===== config.mk =====
export PLATFORM = ihp-sg13g2
export DESIGN_NAME = smc_cfreg_bank
export DESIGN_NICKNAME = d
export VERILOG_FILES = /design/src/rtl/smc_cfreg_bank.sv
export SDC_FILE = /design/constraint.sdc
export NUM_CORES = 1
export LEC_CHECK = 0
export BUFFER_PORTS_ARGS = -buffer_cell sg13g2_buf_2
export CELL_PAD_IN_SITES_DETAIL_PLACEMENT = 1
export CELL_PAD_IN_SITES_GLOBAL_PLACEMENT = 1
export CORE_AREA = 24 24 251 254
export CTS_CLUSTER_DIAMETER = 40
export DETAILED_ROUTE_END_ITERATION = 12
export DIE_AREA = 0 0 275 278
export PLACE_DENSITY_LB_ADDON = 0.1
export SLEW_MARGIN = 20
export SYNTH_ARGS = -nofsm -noshare
export SYNTH_HDL_FRONTEND = slang
export SYNTH_SLANG_ARGS = --single-unit

===== constraint.sdc =====
create_clock -name hclk -period 6.1 [get_ports hclk]
set_input_delay 0.915 -clock hclk [delete_from_list [all_inputs] [get_ports hclk]]
set_output_delay 0.915 -clock hclk [all_outputs]
set_load 0.005 [all_outputs]

===== src/rtl/smc_cfreg_bank.sv =====
// SMC config register bank: per-CS shadow/active timing registers, pending status, ID.
// Latency: idle-CS writes are active the cycle after the access phase; busy-CS writes the cycle after busy drops.
// Backpressure: none; pready is tied high and every access completes in its access phase.
module smc_cfreg_bank #(
  parameter int          NUM_CS    = 4,
  parameter int          ADDR_W    = 4,
  parameter logic [31:0] RESET_CFG = 32'hC000_0001,
  parameter logic [31:0] WMASK     = 32'h3FFF_FFFF,
  parameter logic [31:0] ID_VALUE  = 32'h0001_0000
) (
  input  logic                   hclk,
  input  logic                   sys_reset,
  input  logic                   psel,
  input  logic                   penable,
  input  logic                   pwrite,
  input  logic [ADDR_W-1:0]      paddr,
  input  logic [31:0]            pwdata,
  output logic [31:0]            prdata,
  output logic                   pready,
  input  logic [NUM_CS-1:0]      cs_busy,
  output logic [NUM_CS*32-1:0]   cfg_out,
  output logic [NUM_CS-1:0]      cfg_update
);

  typedef enum logic {S_IDLE = 1'b0, S_PENDING = 1'b1} state_e;

  // Bits outside WMASK are pinned to their reset value on every write.
  localparam logic [31:0] FIXED_BITS = RESET_CFG & ~WMASK;

  logic              wr_access;
  logic              rd_access;
  logic [31:0]       wr_masked;
  logic [NUM_CS-1:0] write_hit;
  logic [NUM_CS-1:0] pending;
  logic [NUM_CS-1:0] commit;

  state_e      state_q  [NUM_CS];
  state_e      state_d  [NUM_CS];
  logic [31:0] shadow_q [NUM_CS];
  logic [31:0] shadow_d [NUM_CS];
  logic [31:0] active_q [NUM_CS];
  logic [31:0] active_d [NUM_CS];
  logic [NUM_CS-1:0] cfg_update_q;
  logic [NUM_CS-1:0] cfg_update_d;

  assign pready    = 1'b1;
  assign wr_access = psel & penable & pwrite;
  assign rd_access = psel & penable & ~pwrite;
  assign wr_masked = (pwdata & WMASK) | FIXED_BITS;

  // Decode access-phase writes onto the per-CS config registers.
  always_comb begin
    write_hit = '0;
    for (int n = 0; n < NUM_CS; n++) begin
      write_hit[n] = wr_access && (paddr == ADDR_W'(n));
    end
  end

  // Per-CS state register.
  always_ff @(posedge hclk or posedge sys_reset) begin
    if (sys_reset) begin
      for (int n = 0; n < NUM_CS; n++) state_q[n] <= S_IDLE;
    end else begin
      for (int n = 0; n < NUM_CS; n++) state_q[n] <= state_d[n];
    end
  end

  // Next state: a write to a busy CS parks it in PENDING; any non-busy cycle drains it to IDLE.
  always_comb begin
    for (int n = 0; n < NUM_CS; n++) begin
      state_d[n] = state_q[n];
      if (cs_busy[n]) begin
        if (write_hit[n]) state_d[n] = S_PENDING;
      end else begin
        state_d[n] = S_IDLE;
      end
    end
  end

  // FSM outputs: pending flag and the commit strobe (newest write data wins on a same-cycle write).
  always_comb begin
    pending = '0;
    commit  = '0;
    for (int n = 0; n < NUM_CS; n++) begin
      pending[n] = (state_q[n] == S_PENDING);
      commit[n]  = ~cs_busy[n] & (write_hit[n] | pending[n]);
    end
  end

  // Shadow always takes the latest write; active only moves on commit.
  always_comb begin
    for (int n = 0; n < NUM_CS; n++) begin
      shadow_d[n]     = write_hit[n] ? wr_masked : shadow_q[n];
      active_d[n]     = active_q[n];
      cfg_update_d[n] = commit[n];
      if (commit[n]) active_d[n] = shadow_d[n];
    end
  end

  // Config datapath and update-pulse registers.
  always_ff @(posedge hclk or posedge sys_reset) begin
    if (sys_reset) begin
      for (int n = 0; n < NUM_CS; n++) begin
        shadow_q[n] <= RESET_CFG;
        active_q[n] <= RESET_CFG;
      end
      cfg_update_q <= '0;
    end else begin
      for (int n = 0; n < NUM_CS; n++) begin
        shadow_q[n] <= shadow_d[n];
        active_q[n] <= active_d[n];
      end
      cfg_update_q <= cfg_update_d;
    end
  end

  // Flatten active configs onto the output bus.
  always_comb begin
    cfg_out = '0;
    for (int n = 0; n < NUM_CS; n++) cfg_out[n*32 +: 32] = active_q[n];
  end

  assign cfg_update = cfg_update_q;

  // Read mux: config reads return shadow so software sees what it last wrote.
  always_comb begin
    prdata = '0;
    if (rd_access) begin
      for (int n = 0; n < NUM_CS; n++) begin
        if (paddr == ADDR_W'(n)) prdata = shadow_q[n];
      end
      if (paddr == ADDR_W'(NUM_CS))     prdata = 32'(pending);
      if (paddr == ADDR_W'(NUM_CS + 1)) prdata = ID_VALUE;
    end
  end

endmodule


===== ihp-sg13g2_excerpts/config.mk =====
# Excerpt of ihp-sg13g2/config.mk
# A value set with ?= is a default, which the design's own settings replace.
export DONT_USE_CELLS += \
sg13g2_lgcp_1 \
sg13g2_sighold \
sg13g2_slgcp_1 \
sg13g2_dfrbp_2
export IO_PLACER_V ?= Metal2
export IO_PLACER_H ?= Metal3
export CORE_MARGIN ?= 17.5
export PLACE_DENSITY ?= 0.65
export MIN_ROUTING_LAYER    ?= Metal2
export MAX_ROUTING_LAYER    ?= Metal5

===== ihp-sg13g2_excerpts/tech.lef =====
# Excerpt of ihp-sg13g2/lef/sg13g2_tech.lef
LAYER Metal1
  TYPE ROUTING ;
  DIRECTION HORIZONTAL ;
  PITCH 0.42 ;
  WIDTH 0.16 ;
END Metal1
LAYER Metal2
  TYPE ROUTING ;
  DIRECTION VERTICAL ;
  PITCH 0.48 ;
  WIDTH 0.20 ;
END Metal2
LAYER Metal3
  TYPE ROUTING ;
  DIRECTION HORIZONTAL ;
  PITCH 0.42 ;
  WIDTH 0.20 ;
END Metal3
LAYER Metal4
  TYPE ROUTING ;
  DIRECTION VERTICAL ;
  PITCH 0.48 ;
  WIDTH 0.20 ;
END Metal4
LAYER Metal5
  TYPE ROUTING ;
  DIRECTION HORIZONTAL ;
  PITCH 0.42 ;
  WIDTH 0.20 ;
END Metal5
# Excerpt of ihp-sg13g2/lef/sg13g2_stdcell.lef
SITE CoreSite
  CLASS CORE ;
  SIZE 0.48 BY 3.78 ;
END CoreSite

===== ihp-sg13g2_excerpts/setRC.tcl =====
# Excerpt of ihp-sg13g2/setRC.tcl
# kohm/um and pF/um, for estimates until the routed wires are extracted.
set_layer_rc -layer Metal2 -resistance 2.53519E-03 -capacitance 1.69121E-04
set_layer_rc -layer Metal3 -resistance 1.54329E-03 -capacitance 1.82832E-04
set_layer_rc -layer Metal4 -resistance 6.31424E-04 -capacitance 1.66454E-04
set_layer_rc -layer Metal5 -resistance 6.84051E-04 -capacitance 8.57431E-05
set_wire_rc -signal -resistance 2.07259E-03 -capacitance 1.73072E-04
set_wire_rc -clock -resistance 2.48603E-03 -capacitance 1.44812E-04

===== ihp-sg13g2_excerpts/cells.lib =====
/* Excerpt of the cell library that the flow read, with its values unchanged. Cells: for some kinds
   of gate, the type with the most total area after synthesis of run 1. Some cells of the worst
   setup path after layout of run 1 are included. Some of that path's arcs have their delay table,
   with only the index points near the path's slews and loads. Other cells, attributes and tables
   are omitted. */
/* ihp-sg13g2/lib/sg13g2_stdcell_typ_1p20V_25C.lib */
library (sg13g2_stdcell_typ_1p20V_25C) {
  delay_model : table_lookup;
  capacitive_load_unit (1,pf);
  leakage_power_unit : "1pW";
  time_unit : "1ns";
  voltage_unit : "1V";
  nom_temperature : 25;
  nom_voltage : 1.2;
  operating_conditions (sg13g2_stdcell_typ_1p20V_25C) {
    process : 1;
    temperature : 25;
    voltage : 1.2;
  }
  lu_table_template (TIMING_DELAY_7x7ds1) {
    variable_1 : input_net_transition;
    variable_2 : total_output_net_capacitance;
  }
  cell (sg13g2_a21oi_1) {
    area : 9.072;
    pin (Y) {
      direction : "output";
      function : "!((A1*A2)+B1)";
      timing () {
        related_pin : "A2";
        timing_sense : negative_unate;
        timing_type : combinational;
        cell_rise (TIMING_DELAY_7x7ds1) {
          index_1 ("0.0966, 0.174");
          index_2 ("0.001, 0.0234, 0.039");
          values ( \
            "0.0831245, 0.219637, 0.310125", \
            "0.100136, 0.247476, 0.338835" \
          );
        }
      }
    }
    pin (A1) {
      direction : "input";
      capacitance : 0.00301392;
    }
    pin (A2) {
      direction : "input";
      capacitance : 0.00304949;
    }
    pin (B1) {
      direction : "input";
      capacitance : 0.00287829;
    }
  }
  cell (sg13g2_buf_1) {
    area : 7.2576;
    pin (X) {
      direction : "output";
      function : "A";
      timing () {
        related_pin : "A";
        timing_sense : positive_unate;
        timing_type : combinational;
        cell_rise (TIMING_DELAY_7x7ds1) {
          index_1 ("0.0966, 0.174, 0.3294, 0.6408, 1.263");
          index_2 ("0.0234, 0.039, 0.0648");
          values ( \
            "0.149228, 0.192875, 0.26469", \
            "0.170779, 0.214343, 0.286279", \
            "0.202704, 0.246186, 0.317797", \
            "0.249008, 0.292117, 0.363637", \
            "0.315172, 0.358203, 0.429152" \
          );
        }
      }
    }
    pin (A) {
      direction : "input";
      capacitance : 0.00226339;
    }
  }
  cell (sg13g2_buf_2) {
    area : 9.072;
    pin (X) {
      direction : "output";
      function : "A";
      timing () {
        related_pin : "A";
        timing_sense : positive_unate;
        timing_type : combinational;
        cell_rise (TIMING_DELAY_7x7ds1) {
          index_1 ("0.0186, 0.0966, 0.174");
          index_2 ("0.001, 0.0468");
          values ( \
            "0.0560683, 0.126202", \
            "0.0935084, 0.164723", \
            "0.117733, 0.190429" \
          );
        }
      }
    }
    pin (A) {
      direction : "input";
      capacitance : 0.00261926;
    }
  }
  cell (sg13g2_dfrbpq_1) {
    area : 48.9888;
    cell_leakage_power : 510.516;
    pin (Q) {
      direction : "output";
      function : "IQ";
    }
    pin (CLK) {
      direction : "input";
      capacitance : 0.00276968;
    }
    pin (D) {
      direction : "input";
      capacitance : 0.00141962;
    }
    pin (RESET_B) {
      direction : "input";
      capacitance : 0.00508666;
    }
    ff (IQ,IQN) {
      clear : "RESET_B'";
      clocked_on : "CLK";
      next_state : "D";
    }
  }
  cell (sg13g2_mux2_1) {
    area : 18.144;
    cell_leakage_power : 246.339;
    pin (X) {
      direction : "output";
      function : "(!S*A0)+(S*A1)";
    }
    pin (A0) {
      direction : "input";
      capacitance : 0.00278055;
    }
    pin (A1) {
      direction : "input";
      capacitance : 0.00288461;
    }
    pin (S) {
      direction : "input";
      capacitance : 0.00505031;
    }
  }
  cell (sg13g2_nand2b_1) {
    area : 9.072;
    pin (Y) {
      direction : "output";
      function : "!(!A_N*B)";
      timing () {
        related_pin : "A_N";
        timing_sense : positive_unate;
        timing_type : combinational;
        cell_fall (TIMING_DELAY_7x7ds1) {
          index_1 ("0.0186, 0.0966");
          index_2 ("0.001, 0.0234");
          values ( \
            "0.0626503, 0.158686", \
            "0.0948581, 0.191487" \
          );
        }
      }
    }
    pin (A_N) {
      direction : "input";
      capacitance : 0.00224218;
    }
    pin (B) {
      direction : "input";
      capacitance : 0.00302537;
    }
  }
  cell (sg13g2_nand3_1) {
    area : 9.072;
    cell_leakage_power : 87.1848;
    pin (Y) {
      direction : "output";
      function : "!(A*B*C)";
    }
    pin (A) {
      direction : "input";
      capacitance : 0.00287977;
    }
    pin (B) {
      direction : "input";
      capacitance : 0.00300949;
    }
    pin (C) {
      direction : "input";
      capacitance : 0.00297917;
    }
  }
  cell (sg13g2_nor2_1) {
    area : 7.2576;
    pin (Y) {
      direction : "output";
      function : "!(A+B)";
      timing () {
        related_pin : "B";
        timing_sense : negative_unate;
        timing_type : combinational;
        cell_rise (TIMING_DELAY_7x7ds1) {
          index_1 ("0.0966, 0.174, 0.3294");
          index_2 ("0.0234, 0.039, 0.0648, 0.108");
          values ( \
            "0.203188, 0.293381, 0.442158, 0.690831", \
            "0.236449, 0.327929, 0.476635, 0.725244", \
            "0.294866, 0.395804, 0.54924, 0.798443" \
          );
        }
      }
    }
    pin (A) {
      direction : "input";
      capacitance : 0.00304068;
    }
    pin (B) {
      direction : "input";
      capacitance : 0.00291906;
    }
  }
}

## The excerpt's cells in the synthesized netlist of run 1

Cells by type:

| cell | count | total area (sq um) |
|---|---|---|
| dfrbpq_1 | 264 | 12,933.0 |
| mux2_1 | 144 | 2,612.7 |
| nand3_1 | 186 | 1,687.4 |
| buf_1 | 105 | 762.0 |
| a21oi_1 | 38 | 344.7 |
| buf_2 | 30 | 272.2 |
| nor2_1 | 8 | 58.1 |
| nand2b_1 | 6 | 54.4 |
| types not in the excerpt (23) | 521 | 5,100.3 |
| all cells | 1,302 | 23,824.9 |

## Worst setup path after layout of run 1, arc by arc

With extracted wires. A load is pins plus wire; the timer also models wire resistance, so a delay can differ from the table's value at that load.

| launch | value |
|---|---|
| path type | in2out |
| arrival at the input port | 0.9150 ns |

Arcs:

| cell | arc | edge in and out | wire delay to the input (ns) | input transition (ns) | fanout | output load (pF) | cell delay (ns) |
|---|---|---|---|---|---|---|---|
| buf_2 | A -> X | fall -> fall | 0.0006 | 0.0011 | 4 | 0.0234 | 0.0827 |
| nand2b_1 | A_N -> Y | fall -> fall | 0.0004 | 0.0472 | 4 | 0.0206 | 0.1587 |
| nor2_1 | B -> Y | fall -> rise | 0.0002 | 0.1323 | 7 | 0.0581 | 0.4185 |
| buf_1 | A -> X | rise -> rise | 0.0011 | 0.4841 | 6 | 0.0344 | 0.2559 |
| buf_1 | A -> X | rise -> rise | 0.0010 | 0.1482 | 8 | 0.0498 | 0.2360 |
| a22oi_1 | B2 -> Y | rise -> fall | 0.0023 | 0.2077 | 1 | 0.0131 | 0.1543 |
| a21oi_1 | A2 -> Y | fall -> rise | 0.0003 | 0.1287 | 1 | 0.0051 | 0.1157 |
| buf_2 | A -> X | rise -> rise | 0.0000 | 0.0853 | 1 | 0.0113 | 0.1041 |

| end of the path | value |
|---|---|
| data arrival time | 2.4468 ns |
| data required time | 5.1850 ns |
| slack | 2.7382 ns |

==> impl_results.md, run 1 <==
- CP Launch Type: input pin
- Worst R2R Path Depth: 6
- Hold Path Sink: shadow_q[62]$_DFF_PP1_
- Final setup viols: 0
- Fraction of layout cells with a size suffix above 1: between 10% and 20%
- Tot GR Track Use: approximately a tenth
- Worst-Skew Late Latency: approximately 0.39 ns
- Fin. Hold Viols: 0
- Max-fanout violation count: 1
- Initial antenna violation count: 0
- H-tree depth: 4
- CTS Hold Buffers Added: 0
- Slew margin rel.: between 70% and 80%
- Synth area leaders: dfrbpq_1 (54%), mux2_1 (11%), nand3_1 (7.1%)
- Antenna Cells: 0
- Metal3 Routed Length: 26980 um
- Hold slack: roughly 0.28 ns
- Post-layout util: approximately three fifths
- Largest net degree at the start of global routing: 17
- Port Buf Inserts: 206
- Residual DRC: 0
- Final period util: about 55%
- Routed wl Metal4: roughly 1000 um
- Cell area after synthesis: ~24000 sq um
- Max-slew violations: 0
- Max Clock Freq: 0.2975 GHz
- Yosys Warn Count: 1
- Xor-xnor portion of the synthesized cell area: 0%
- Required @ worst endpoint: 5.18 ns
- DIE AREA: roughly 76000 sq um
- Total congestion overflow: 0
- Simple-gate portion of the synthesized area: between 10% and 20%
- Post-route ant nets: 0
- Dpl ws: about 2.8 ns
- Pwr/cell area: approximately 200 nW/um^2
- N_taps: 0
- Crit. End Element: output pin
- DP HPWL: ~47000 um
- Failing checks: max-fanout violations
- Multi-input gate area: between 8000 and 9000 sq um
- Crit Path Max Fanout: 8
- Startpoint of the worst hold path: shadow_q[62]$_DFF_PP1_
- Die width: between 200 and 300 um
- Initial DRC Count: 608
- Drt via density: around 6.7
- Clock buffer depth: 3
- Worst min-delay path category: register to register
- Top Ports: 210
- Outcome: finished with violations
- Critical Path AT: 2.45 ns
- Worst Hold Path Cells: 1
- Least-Margin Pin Slew: about 0.73 ns
- CTS Buf Count: 75
- Clk_skew: 0.01106 ns
- Global-route wire length before repair: 91890 um
- Top-area cell type share of the netlist area: between 50% and 60%
- P&R area growth vs syn: 25.68%
- Commonest cells in the netlist: dfrbpq_1 (264), nand3_1 (186), mux2_1 (144)
- Yosys reg bits: roughly 260
- Main synth FF type: dfrbpq_1
- Main combinational cell family by area after synthesis: simple AND/OR/NAND/NOR gates
- CTS tree: done
- RR Startpoint: pending[1]$_DFFE_PP0P_
- Setup bufs post-CTS: 0
- RSZ-0062 raised after global routing: no
- Vias in the first global route: about 12000
- Fin crit period: 3.362 ns
- Area leader, netlist: dfrbpq_1
- Clock slew at reported path FFs: ~0.02 ns
- Mapped Nets: approximately 1300
- Post-synthesis compound-gate area fraction: around a tenth
- Leak: roughly 1400 nW
- Reg2reg end: cfg_out[58]$_DFFE_PP0P_
- RePlAce Congestion: around 0.52
- Peak supply drop: ~3.2 mV
- WL Metal2: 33660 um
- Fillers: roughly 3200
- # rows: 60
- Count leader, synth: dfrbpq_1
- Setup TNS: 0 ns
- Clock sink count: 264
- DR pass1 iterations: 5
- Post-synthesis sequential area ratio: roughly 54%
- Final WS setup: approximately 2.7 ns
- Starting Density: between 40% and 50%
- Maxcap violations: 0
- Storage cell area: ~13000 sq um
- Post_cts resized: 0
- Routed wire length: approximately 62000 um
- Die Ht: roughly 280 um
- Post-Syn Instances: 1302
- Avg Inst Size Synth: between 15 and 20 sq um
- Clk root buf: buf_8
- Nets: roughly 1700
- Worst reg2reg setup slack: roughly 4.6 ns
- Kind of critical path: input pin to output pin
- CORE AREA: 51380 sq um
- Highest Signal Layer: Metal5
- Routed wire per std cell: 36.97 um
- Netlist cell types: 31
- Mux share of post-synthesis cell area: between 10 and 15%
- Total number of vias: 11110
[cell families after synthesis]
group,count (synthesis)
AOI/OAI and AO/OA,214
buffers and inverters,248
DFF,264
muxes,144
other,1
and+or+nand+nor,431
[final cells by class]
cell class                 instances  area share [%]
sequential                       264           43.19
multi-input combinational        789           30.00
clock buffer                      95           13.52
timing repair buffer             407           11.11
inverter                          90           1.636
clock inverter                    22          0.5211
tie                                1         0.02424
[metal layers]
| metal | track usage [%] | up-vias |
|---|---|---|
| Metal5 | 0 | - |
| Metal4 | 0.1693 | 2 |
| Metal3 | 16.26 | 169 |
| Metal2 | 26.23 | 5358 |
| Metal1 | - | 5582 |
[critical path, cell delays in order]
cell and delay (ns):
buf_2 0.08, nand2b_1 0.16, nor2_1 0.42, buf_1 0.26, buf_1 0.24, a22oi_1 0.15, a21oi_1 0.12, buf_2 0.10
[worst max path at each step]
stage	from	slack, ns	cells past startpoint	to
floorplan	sys_reset	0.52	1	cfg_out[0]$_DFFE_PP1P_
global placement	paddr[2]	2.76	7	prdata[14]
detailed placement	paddr[2]	2.76	7	prdata[19]
CTS	paddr[2]	2.76	7	prdata[19]
global route	paddr[0]	2.63	8	prdata[1]
finish	paddr[3]	2.74	8	prdata[30]
[power breakdown]
group	internal [mW]	switching (mW)	total, mW
sequential	2.57	0.0916	2.66
combinational	0.200	0.187	0.387
clock	2.13	0.773	2.90
[layout by cell type, fill, tap and decap left out, drive strengths merged, types with 39 or more instances in the layout]
cell,Yosys,routed
nor3,120,120
a21oi,39,39
mux2,144,144
nand3,186,186
inv,90,112
a221oi,60,60
nor2b,59,59
buf,158,502
a22oi,96,96
dfrbpq,264,264
[sequential cells by signal, summed over array words and instances, names as in the netlist]
| name | cells |
|---|---|
| pending | 4 |
| shadow_q | 128 |
| cfg_update | 4 |
| cfg_out | 128 |
[per-stage QoR]
step | instances | power (mW) | area, sq um
4_1_cts | 1668 | 5.971 | 29950
3_3_place_gp | 1551 | 3.051 | 25740
5_1_grt | 1668 | 6.106 | 29950
6_report | 1668 | 5.953 | 29950
3_5_place_dp | 1551 | 3.068 | 25740
2_1_floorplan | 1302 | 2.904 | 23830
Note: power is estimated with default switching activity, not from simulation.
==> inputs of run 2 (changes only) <==
- CORE_AREA: 24 24 251 254 -> 24 24 264 267
- DIE_AREA: 0 0 275 278 -> 0 0 288 291
- clock period: 6.1 -> 2.76 ns (I/O delays scaled with it)
==> impl_results.md, run 2 (synthesis gave the netlist of run 1 again) <==
- Outcome: finished with violations
- Failing checks: max-fanout violations
- Max Clock Freq: 0.4629 GHz
- Leak: 1797 nW (+26%)
- Layout Cells excl Fill: 1685 (+1.0%)
- Clk_skew: 0.006840 ns (-0.004219 ns)
- Reg2reg end: cfg_out[115]$_DFFE_PP0P_
- Maxcap violations: 0 (unchanged)
- Nets: 1695 (+1.3%)
- Switching Share: 17.66% (about the same)
- Crit. End Element: output pin
- Critical Path AT: 1.75 ns (-0.70 ns)
- Critical-path top delay cell: nor2_1
- Required @ worst endpoint: 2.35 ns (-2.83 ns)
- CP cell instances: buf_2 > nand2b_1 > nor2_1 > buf_1 > a22oi_1 > a21oi_1 > buf_2
- H-tree depth: 4 (unchanged)
- Top Ports: 210 (unchanged)
- DIE AREA: 83810 sq um (+9.6%)
- Pwr/cell area: 428.3 nW/um^2 (+120%)
- Setup bufs post-CTS: 0 (unchanged)
- Antenna Cells: 0 (unchanged)
- Port Buf Inserts: 206 (unchanged)
- Post-layout util: 52.39% (-5.9 points)
- Psw: 2.264 mW (+120%)
- RR Startpoint: pending[3]$_DFFE_PP0P_
- Reg power frac: 46.0% (+1.3 points)
- Commonest non-fill, non-tap cell in the layout: dfrbpq_1
- Clock buffer depth: 3 (unchanged)
- Cells after DPL: 1569 (+1.2%)
- Most used cell, CP: buf_2
- Crit path max-delay family: simple AND/OR/NAND/NOR gates
- Worst min-delay path category: input pin to register
- DR pass1 iterations: 5 (unchanged)
- Largest net degree at the start of global routing: 17 (unchanged)
- CTS Hold Buffers Added: 0 (unchanged)
- Starting Density: 41.69% (-4.7 points)
- Post_cts resized: 0 (unchanged)
- Clock slew at reported path FFs: 0.02 ns (about the same)
- N_taps: 0 (unchanged)
- Startpoint of the worst hold path: cs_busy[2]
- CP peak stage delay: 0.40 ns (-0.02 ns)
- Routed wl Metal4: 836 um (-18%)
- Total number of vias: 11160 (+0.41%)
- Initial DRC Count: 584 (-3.9%)
- Die width: 288 um (+4.7%)
- Worst R2R Path Depth: 6 (unchanged)
- Total congestion overflow: 0 (unchanged)
- Slew margin rel.: 75.93% (+5.2 points)
- Routed wire length: 64340 um (+4.3%)
- Initial antenna violation count: 0 (unchanged)
- Clk root buf: buf_8
- Final period util: 78.28%
- Max-slew violations: 0 (unchanged)
- Highest Signal Layer: Metal5
- Kind of critical path: input pin to output pin
- Worst Hold Path Cells: 3 (+2)
- Setup TNS: 0 ns (unchanged)
- Clock share of power: 47.4% (-1.4 points)
- Least-Margin Pin Slew: 0.6035 ns (-0.1301 ns)
- CORE AREA: 57150 sq um (+11%)
- Combinational share of power: 6.6% (about the same)
- Final setup viols: 0 (unchanged)
- Routed wire per std cell: 38.18 um (+3.3%)
- Metal3 Routed Length: 29350 um (+8.8%)
- Fin crit period: about 2.2 ns
- DP HPWL: 49500 um (+5.1%)
- Die Ht: 291 um (+4.7%)
- CTS tree: done
- Peak supply drop: 3.905 mV (+22%)
- Hold Path Sink: pending[2]$_DFFE_PP0P_
- Worst-Skew Late Latency: 0.39 ns (about the same)
- Max-fanout violation count: 1 (unchanged)
- CP Launch Type: input pin
- Tot GR Track Use: 9.884% (-0.51 points)
- RePlAce Congestion: 0.5174 (-0.37%)
- RSZ-0062 raised after global routing: no
- Post-route ant nets: 0 (unchanged)
- Drt via density: 6.621 (-0.60%)
- Vias in the first global route: 11950 (+1.5%)
- CTS Buf Count: 79 (+5.3%)
- Global-route wire length before repair: 95700 um (+4.1%)
- Commonest cells after routing, fill and taps aside: dfrbpq_1 (264), buf_2 (213), buf_1 (206), nand3_1 (186), mux2_1 (144)
- Crit Path Max Fanout: 8 (unchanged)
- Bufs and invs on worst path: 3 (-1)
- P&R area growth vs syn: 25.65% (about the same)
- Internal cell power: 10.56 mW (+120%)
- Clock sink count: 264 (unchanged)
- Fin. Hold Viols: 0 (unchanged)
- Fraction of layout cells with a size suffix above 1: 19.70% (+0.70 points)
- Worst reg2reg setup slack: 1.10 ns (-3.49 ns)
- # rows: 63 (+5.0%)
- WL Metal2: 34100 um (+1.3%)
- Residual DRC: 0 (unchanged)
[run 2: changes by cell type in the layout (fill, tap and decap cells not counted), sizes merged]
| cell | before | now |
|---|---|---|
| inv | 112 | 119 |
| buf | 502 | 512 |
[run 2: worst reg2reg max path, delay by kind of cell (launching register included)]
family / cells / stage delay (ns)
buf+inv: 3 / 0.63
flops: 1 / 0.23
simple gates: 3 / 0.68
[run 2: area by class of cell]
cell class              instances  area [sq um]
fillers                      3578         27210
flip-flops and latches        264         12930
multi-input cells             789          8985
clock buffers                  87          3794
repair buffers                425          3524
inverters                      90         495.3
clock inverters                29         203.2
tie cells                       1         7.258
[run 2: stage by stage]
stage	area (sq um)	power [mW]	setup WS, ns	hold slack (ns)
after global placement	25940	6.768	0.6167	0.2760
after floorplan	23830	6.351	0.9802	0.2574
after detailed placement	25940	6.799	0.5753	0.2774
final	29940	12.82	0.5996	0.2436
after global routing	29940	13.19	0.4565	0.2212
after CTS	29940	12.90	0.5659	0.2218
[run 2: worst max-delay path by stage]
stage,startpoint,endpoint,cells past startpoint
2_1_floorplan,sys_reset,cfg_out[0]$_DFFE_PP1P_,1
3_3_place_gp,paddr[3],prdata[1],7
3_5_place_dp,paddr[3],prdata[1],7
4_1_cts,paddr[3],prdata[1],7
5_1_grt,paddr[0],prdata[1],7
6_report,paddr[3],prdata[1],7
[run 2: per-layer routing]
layer   vias up  GRT usage (%)
Metal5        -              0
Metal4        6       0.005071
Metal3      138          16.19
Metal2     5388          24.15
Metal1     5625              -
[run 2: power by group through the flow]
| stage | Combinational (mW) | Clock [mW] | Sequential, mW |
|---|---|---|---|
| 2_1_floorplan | 0.483 | 0 | 5.87 |
| 3_3_place_gp | 0.849 | 0 | 5.92 |
| 3_5_place_dp | 0.871 | 0 | 5.93 |
| 4_1_cts | 0.878 | 6.12 | 5.90 |
| 5_1_grt | 0.954 | 6.30 | 5.94 |
| 6_report | 0.852 | 6.08 | 5.89 |
